`src/rtl/rhs_spi_array_master.sv`:
```
// SPI master for an array of RHS chips: one shared CS/SCLK pair and one
// MOSI/MISO lane per chip. A shared sample-tick delay line lets each lane
// sample its MISO a configurable number of clk cycles after the SCLK rising
// edge, which absorbs the per-lane board and cable round-trip delay.
module rhs_spi_array_master #(
  parameter int NUM_CHIPS      = 16,
  parameter int WORD_BITS      = 32,
  parameter int HALF_PERIOD    = 2,
  parameter int MAX_OFFSET     = 15,
  parameter int CS_HIGH_CYCLES = 4,
  localparam int OW = (MAX_OFFSET > 0) ? $clog2(MAX_OFFSET + 1) : 1
) (
  input  logic                           clk,
  input  logic                           rst,
  input  logic                           cmd_valid,
  output logic                           cmd_ready,
  input  logic                           cmd_broadcast,
  input  logic [NUM_CHIPS*WORD_BITS-1:0] cmd_word,
  input  logic [NUM_CHIPS*OW-1:0]        oversample_offset,
  output logic                           rsp_valid,
  output logic [NUM_CHIPS*WORD_BITS-1:0] rsp_data,
  output logic                           busy,
  output logic                           CS,
  output logic                           SCLK,
  output logic [NUM_CHIPS-1:0]           MOSI,
  input  logic [NUM_CHIPS-1:0]           MISO
);

  // Delay line needs at least one stage even if no offset range is requested.
  localparam int DLY_W = (MAX_OFFSET > 0) ? MAX_OFFSET : 1;
  localparam int PW    = (2 * HALF_PERIOD > 1) ? $clog2(2 * HALF_PERIOD) : 1;
  localparam int BW    = (WORD_BITS > 1) ? $clog2(WORD_BITS) : 1;

  typedef enum logic [2:0] {IDLE, LEAD, SHIFT, TAIL, GAP} state_t;

  state_t                 r_state, w_state_nxt;
  logic [15:0]            r_cnt, w_cnt_nxt;
  logic [PW-1:0]          r_ph, w_ph_nxt;
  logic [BW-1:0]          r_bit, w_bit_nxt;
  logic                   w_accept;
  logic                   w_tick;
  logic                   w_rsp_fire;

  logic [WORD_BITS-1:0]   r_words   [NUM_CHIPS];
  logic [WORD_BITS-1:0]   w_word_in [NUM_CHIPS];
  logic [WORD_BITS-1:0]   w_word_sel[NUM_CHIPS];
  logic [OW-1:0]          r_off     [NUM_CHIPS];
  logic [OW-1:0]          w_off_in  [NUM_CHIPS];
  logic [WORD_BITS-1:0]   r_cap     [NUM_CHIPS];
  logic [WORD_BITS-1:0]   w_cap_nxt [NUM_CHIPS];
  logic [DLY_W-1:0]       r_dly;
  logic [DLY_W:0]         w_taps;

  logic                   r_cs, r_sclk, r_busy, r_rsp_valid;
  logic [NUM_CHIPS-1:0]   r_mosi;
  logic [NUM_CHIPS*WORD_BITS-1:0] r_rsp_data;
  logic                   w_cs_nxt, w_sclk_nxt;
  logic [NUM_CHIPS-1:0]   w_mosi_nxt;

  assign cmd_ready = (r_state == IDLE) && !rst;
  assign w_accept  = cmd_valid && cmd_ready;
  assign w_tick    = (r_state == SHIFT) && (r_ph == PW'(HALF_PERIOD));
  assign w_rsp_fire = (w_state_nxt == GAP) && (r_state != GAP);

  assign CS        = r_cs;
  assign SCLK      = r_sclk;
  assign MOSI      = r_mosi;
  assign busy      = r_busy;
  assign rsp_valid = r_rsp_valid;
  assign rsp_data  = r_rsp_data;

  // Broadcast expansion and offset clamping of the incoming command
  always_comb begin
    for (int c = 0; c < NUM_CHIPS; c++) begin
      w_word_in[c]  = cmd_broadcast ? cmd_word[0 +: WORD_BITS]
                                    : cmd_word[c*WORD_BITS +: WORD_BITS];
      w_off_in[c]   = (oversample_offset[c*OW +: OW] > OW'(MAX_OFFSET))
                      ? OW'(MAX_OFFSET) : oversample_offset[c*OW +: OW];
      w_word_sel[c] = w_accept ? w_word_in[c] : r_words[c];
    end
  end

  // Next-state logic: frame sequencing and bit/phase counters
  always_comb begin
    w_state_nxt = r_state;
    w_cnt_nxt   = r_cnt;
    w_ph_nxt    = r_ph;
    w_bit_nxt   = r_bit;
    case (r_state)
      IDLE: begin
        if (w_accept) begin
          w_state_nxt = LEAD;
          w_cnt_nxt   = '0;
          w_ph_nxt    = '0;
          w_bit_nxt   = '0;
        end
      end
      LEAD: begin
        if (r_cnt == 16'(HALF_PERIOD - 1)) begin
          w_state_nxt = SHIFT;
          w_ph_nxt    = '0;
          w_bit_nxt   = '0;
        end else begin
          w_cnt_nxt = r_cnt + 16'd1;
        end
      end
      SHIFT: begin
        if (r_ph == PW'(2 * HALF_PERIOD - 1)) begin
          w_ph_nxt = '0;
          if (r_bit == BW'(WORD_BITS - 1)) begin
            w_cnt_nxt   = '0;
            w_state_nxt = (MAX_OFFSET > 0) ? TAIL : GAP;
          end else begin
            w_bit_nxt = r_bit + BW'(1);
          end
        end else begin
          w_ph_nxt = r_ph + PW'(1);
        end
      end
      TAIL: begin
        if (r_cnt == 16'(MAX_OFFSET - 1)) begin
          w_state_nxt = GAP;
          w_cnt_nxt   = '0;
        end else begin
          w_cnt_nxt = r_cnt + 16'd1;
        end
      end
      GAP: begin
        if (r_cnt == 16'(CS_HIGH_CYCLES - 1)) begin
          w_state_nxt = IDLE;
          w_cnt_nxt   = '0;
        end else begin
          w_cnt_nxt = r_cnt + 16'd1;
        end
      end
      default: w_state_nxt = IDLE;
    endcase
  end

  // Pin values for the coming cycle, decoded from the next state
  always_comb begin
    w_cs_nxt   = 1'b1;
    w_sclk_nxt = 1'b0;
    w_mosi_nxt = '0;
    if (w_state_nxt == LEAD || w_state_nxt == SHIFT || w_state_nxt == TAIL)
      w_cs_nxt = 1'b0;
    if (w_state_nxt == SHIFT && w_ph_nxt >= PW'(HALF_PERIOD))
      w_sclk_nxt = 1'b1;
    if (w_state_nxt == LEAD || w_state_nxt == SHIFT) begin
      for (int c = 0; c < NUM_CHIPS; c++)
        w_mosi_nxt[c] = w_word_sel[c][BW'(WORD_BITS - 1) - w_bit_nxt];
    end
  end

  // Tap select and per-lane MISO shift-in; tap 0 is the undelayed tick
  always_comb begin
    w_taps = {r_dly, w_tick};
    for (int c = 0; c < NUM_CHIPS; c++)
      w_cap_nxt[c] = w_taps[r_off[c]] ? {r_cap[c][WORD_BITS-2:0], MISO[c]} : r_cap[c];
  end

  // State register, counters and registered outputs
  always_ff @(posedge clk) begin
    if (rst) begin
      r_state     <= IDLE;
      r_cnt       <= '0;
      r_ph        <= '0;
      r_bit       <= '0;
      r_cs        <= 1'b1;
      r_sclk      <= 1'b0;
      r_mosi      <= '0;
      r_busy      <= 1'b0;
      r_rsp_valid <= 1'b0;
      r_rsp_data  <= '0;
    end else begin
      r_state     <= w_state_nxt;
      r_cnt       <= w_cnt_nxt;
      r_ph        <= w_ph_nxt;
      r_bit       <= w_bit_nxt;
      r_cs        <= w_cs_nxt;
      r_sclk      <= w_sclk_nxt;
      r_mosi      <= w_mosi_nxt;
      r_busy      <= (w_state_nxt != IDLE);
      r_rsp_valid <= w_rsp_fire;
      // Take the capture next-value so a last-cycle capture is not missed
      if (w_rsp_fire) begin
        for (int c = 0; c < NUM_CHIPS; c++)
          r_rsp_data[c*WORD_BITS +: WORD_BITS] <= w_cap_nxt[c];
      end
    end
  end

  // Tick delay line, lane offsets and capture registers
  always_ff @(posedge clk) begin
    if (rst) begin
      r_dly <= '0;
      for (int c = 0; c < NUM_CHIPS; c++) begin
        r_cap[c] <= '0;
        r_off[c] <= '0;
      end
    end else begin
      r_dly <= w_taps[DLY_W-1:0];
      for (int c = 0; c < NUM_CHIPS; c++) begin
        r_cap[c] <= w_accept ? '0 : w_cap_nxt[c];
        if (w_accept)
          r_off[c] <= w_off_in[c];
      end
    end
  end

  // Command words are latched on accept only
  always_ff @(posedge clk) begin
    if (w_accept) begin
      for (int c = 0; c < NUM_CHIPS; c++)
        r_words[c] <= w_word_in[c];
    end
  end

endmodule

```
`config.mk`:
```
export PLATFORM = asap7
export DESIGN_NAME = rhs_spi_array_master
export DESIGN_NICKNAME = d
export VERILOG_FILES = /design/src/rtl/rhs_spi_array_master.sv
export SDC_FILE = /design/constraint.sdc
export NUM_CORES = 2
export LEC_CHECK = 0
export ABC_AREA = 1
export BUFFER_PORTS_ARGS = -buffer_cell BUFx2_ASAP7_75t_R
export CAP_MARGIN = 0
export CORE_ASPECT_RATIO = 0.7
export CORE_MARGIN = 2
export CORE_UTILIZATION = 25
export CORNER = BC
export CTS_CLUSTER_DIAMETER = 15
export DETAILED_ROUTE_END_ITERATION = 6
export GPL_ROUTABILITY_DRIVEN = 0
export PLACE_DENSITY = 0.4
export SLEW_MARGIN = 5
export SYNTH_ARGS = -nofsm -noshare
export SYNTH_HDL_FRONTEND = slang
export SYNTH_SLANG_ARGS = --single-unit
```
`constraint.sdc`:
```
# times in ps, capacitances in fF
create_clock -name clk -period 310 [get_ports clk]
set_input_delay 15.5 -clock clk [delete_from_list [all_inputs] [get_ports clk]]
set_output_delay 15.5 -clock clk [all_outputs]
set_load 0.5 [all_outputs]
```
==> flow_summary_export.csv <==
group,metric,value,unit
power,power_dens_cells,15200,nW/um2
die,floorplan.io_pins,1129,
power,p_leak,1030,nW
status,outcome,"finished, violations left",
yosys,yosys_register_bits,1661,
clock_tree,clk_path_buf_depth,4,
worst_setup_path,critical_path_class,"reg -> reg",
power,power.switching_fraction,28.5,%
cells_and_area,flow.area_growth_from_synthesis,39.4,%
worst_setup_path,worst-path-max-fanout,8,
power,net-switching-power,6.91,mW
status,failed_checks,"setup timing",
routing,vias_after_detailed_routing,101000,
timing,worst_pin_slew,285,ps
global_route,globalRouteOverflowTotal,0,
timing,final.hold.worst_slack,7.49,ps
timing,setup_viol_count_final,22,
cells_and_area,num-nets-final,14300,
die,core_area,4560,um2
power,seq_power_share,40.0,%
routing,initialDrtViolationCount,1423,
global_route,globalRouteTotalUtil,9.16,%
worst_setup_path,data_required_critical_path,404,ps
routing,wl_per_cell,2.99,um
placed_design,portBuffers,1128,
die,floorplan.die.width,84.9,um
placed_design,half_perimeter_wire_length_of_the_detailed_placement_result,32000,um
clock_tree,cts_tree,"done",
clock_tree,clk_transition_reported_paths,18,ps
yosys,yosysWarnings,1,
die,rows,209,
worst_setup_path,critical_path.n_buffers_inverters,6,
die,floorplan.die_area,5140,um2
clock_tree,cts_htree_levels,3,
routing,drc,0,
routing,finalWirelength,43500,um
cells_and_area,num-fill-cells,21700,
job,timing.max_cap.violations,0,
timing,maximum_clock_frequency,3150,MHz
cells_and_area,final_cell_mix,"4,655 x BUFx2, 1,661 x DFFHQNx1, 1,493 x AO21x1",
cells_and_area,post_route_cells_drive_above_1_share,42.5,%
cells_and_area,num_antenna_cells,0,
worst_setup_path,critical_path.startpoint_type,"register",
clock_tree,worst_skew_pair.late_latency,106,ps
yosys,synthesis.instances,9031,
hold_path,min_path_type,"in -> reg",
worst_setup_path,path_delay_family,"compound AO/OA/AOI/OAI gates",
timing,final.setup_skew,15.1,ps
cells_and_area,finish.utilization,35.0,%
die,die_y,60.6,um
placed_design,dpl_worst_slack,-17.8,ps
global_route,grt_max_degree,93,
worst_setup_path,worstPathArrival,412,ps
timing,fin_crit,317,ps
worst_setup_path,critical_path.cell_chain,"BUFx3 > BUFx3 > AND3x4 > OAI21x1 > NAND2x2 > AOI21x1 > BUFx6f > BUFx12f > BUFx12f > BUFx6f > NAND2x2 > AOI21x1 > OAI21x1 > AOI21x1 > OAI21x1 > AOI21x1",
routing,ant_nets,0,
die,starting_density_of_the_core,25.1,%
power,cellInternalPower,17.3,mW
yosys,distinct_cell_type_count_of_the_synthesized_netlist,35,
yosys,synth.avg_cell_area,0.127,um2
yosys,sequential_fraction_of_the_synthesis_area,42.3,%
clock_tree,cts-root-buf,"BUFx16f",
yosys,netlist.top_cell.by_area,"DFFHQNx1",
power,clock_power_share,34.3,%
clock_tree,number_of_buffers_created_by_cts,96,
timing,timing_max_transition_violations_final,0,
yosys,yosysTopAreaCellShare,42.3,%
yosys,syn_area,1140,um2
yosys,syn-num-nets,9627,
timing,postLayoutSetupSlackWorst,-7.31,ps
yosys,yosys-top-cells-area,"DFFHQNx1 42%, AO21x1 12%, AOI21x1 10%",
routing,firstDrtPassIters,5,
worst_setup_path,slowest_stage,"DFFHQNx1",
worst_setup_path,critical-path-max-stage-delay,42,ps
worst_setup_path,crit_path_frequent_cell,"AOI21x1",
routing,number_of_vias_per_cell_after_detailed_routing,6.99,
timing,post-route-period-util,102,%
global_route,grt_pass1_wl,57000,um
timing,slew-limit-headroom,10.9,%
timing,final-hold-violation-count,0,
clock_tree,clkSinkCount,1661,
cells_and_area,final_common_cell,"BUFx2",
power,power.combinational.fraction,25.7,%
global_route,grt_pass1_vias,84600,
worst_setup_path,worstSetupEndpointType,"register",
power,power.ir.vdd_worst,0.00719,V
timing,grt_setup_unrepaired,"yes",
==> power by group through the flow <==
stage | clock [mW] | combinational [mW] | sequential, mW
floorplan | 0 | 3.65 | 9.92
global placement | 0 | 4.40 | 9.97
detailed placement | 0 | 4.40 | 9.97
CTS | 8.43 | 5.47 | 9.70
global route | 8.66 | 6.49 | 9.72
finish | 8.31 | 6.22 | 9.70
==> logic make-up (layout without fill, tap and decap cells) <==
logic type | count (synthesis) | count (layout) | synth area share [%]
buf+inv | 1669 | 6427 | 8.61
simple gates | 2008 | 2008 | 15.4
compound gates | 3689 | 3689 | 33.6
xor+xnor | 4 | 4 | 0.0560
flops | 1661 | 1661 | 42.3
==> stage by stage <==
stage | std cells | setup TNS [ps] | power [mW] | instance area, um2
after floorplan | 9031 | 0 | 13.6 | 1140
after global placement | 10600 | -879 | 14.4 | 1240
after detailed placement | 10600 | -723 | 14.4 | 1240
after CTS | 12900 | 0 | 23.6 | 1460
after global routing | 14500 | -2588 | 24.9 | 1600
final | 14500 | -74.5 | 24.2 | 1600
==> timing repair <==
item | in CTS | in global routing
pin swaps | 1 | 131
setup buffers | 2 | 189
hold buffers | 2156 | 1362
setup endpoints to repair | 96 | 497
resized for setup | 9 | 337
cloned | 0 | 40
hold endpoints to repair | 809 | 655
==> worst min-delay path: cells and delay by family <==
kind	cells	cell delay, ps
and+or+nand+nor	1	9
buffers and inverters	6	75
AOI/OAI and AO/OA	2	21
==> per-layer routing <==
layer | global-route usage (%) | vias up | share of wire, % | wire [um]
M1 | - | 38800 | - | -
M2 | 21.3 | 56000 | 41 | 17700
M3 | 17.4 | 5380 | 46 | 19800
M4 | 3.51 | 1363 | 8.7 | 3760
M5 | 2.65 | 8 | 5.1 | 2200
M6 | 0.0167 | 8 | 0.018 | 8
M7 | 0 | - | 0.021 | 9
==> worst paths after layout <==
kind                                 from                   endpoint  slack [ps]  cells after the start
setup reg to reg    r_state[1]$_SDFF_PP0_         MOSI[9]$_SDFF_PP0_          -7                     16
setup / recovery    r_state[1]$_SDFF_PP0_         MOSI[9]$_SDFF_PP0_          -7                     16
hold reg to reg   r_cap[0][97]$_SDFF_PP0_    r_cap[0][98]$_SDFF_PP0_          35                      3
hold / removal              cmd_word[402]  r_words[1][146]$_DFFE_PP_           7                      9
==> Yosys cell counts <==
cell type     n
AOI221x1      8
DFFHQNx1   1661
NOR3x1        2
AND2x2       61
OA21x2      183
BUFx2       561
AND3x1       26
AOI211x1     10
OR5x1         1
XNOR2x2       1
OAI21x1     911
INVx2         3
AND4x1        1
OR2x2         2
NAND2x1     916
BUFx4         2
AO32x1       72
BUFx5         3
NOR2x1      990
AND3x2        1
AO21x1     1516
NOR2x2        1
OA211x2       8
NAND2x2       3
INVx1       928
AOI21x1     980
BUFx4f       34
XOR2x2        3
NAND3x1       2
OR4x1         2
AO221x1       1
BUFx8         1
BUFx3       129
INVx3         3
BUFx6f        5
==> final cells by class <==
cell class | instances | area (um2) | area share, %
Clock inverter | 27 | 5.18 | 0.324
Inverter | 934 | 41.2 | 2.59
Tap cell | 734 | 21.4 | 1.34
Sequential cell | 1661 | 484 | 30.4
Clock buffer | 144 | 51.6 | 3.23
Multi-Input combinational cell | 5701 | 567 | 35.5
Timing Repair Buffer | 5322 | 425 | 26.6
==> sequential cells by signal (all words and copies together) (netlist names) <==
name and cells:
MOSI 16, r_dly 15, r_cnt 16, CS 1, r_cap 512, SCLK 1
r_state 3, busy 1, r_words 512, r_bit 5, r_ph 2, rsp_valid 1
r_off 64, rsp_data 512
No activity file was read; power rests on OpenSTA's default activity.
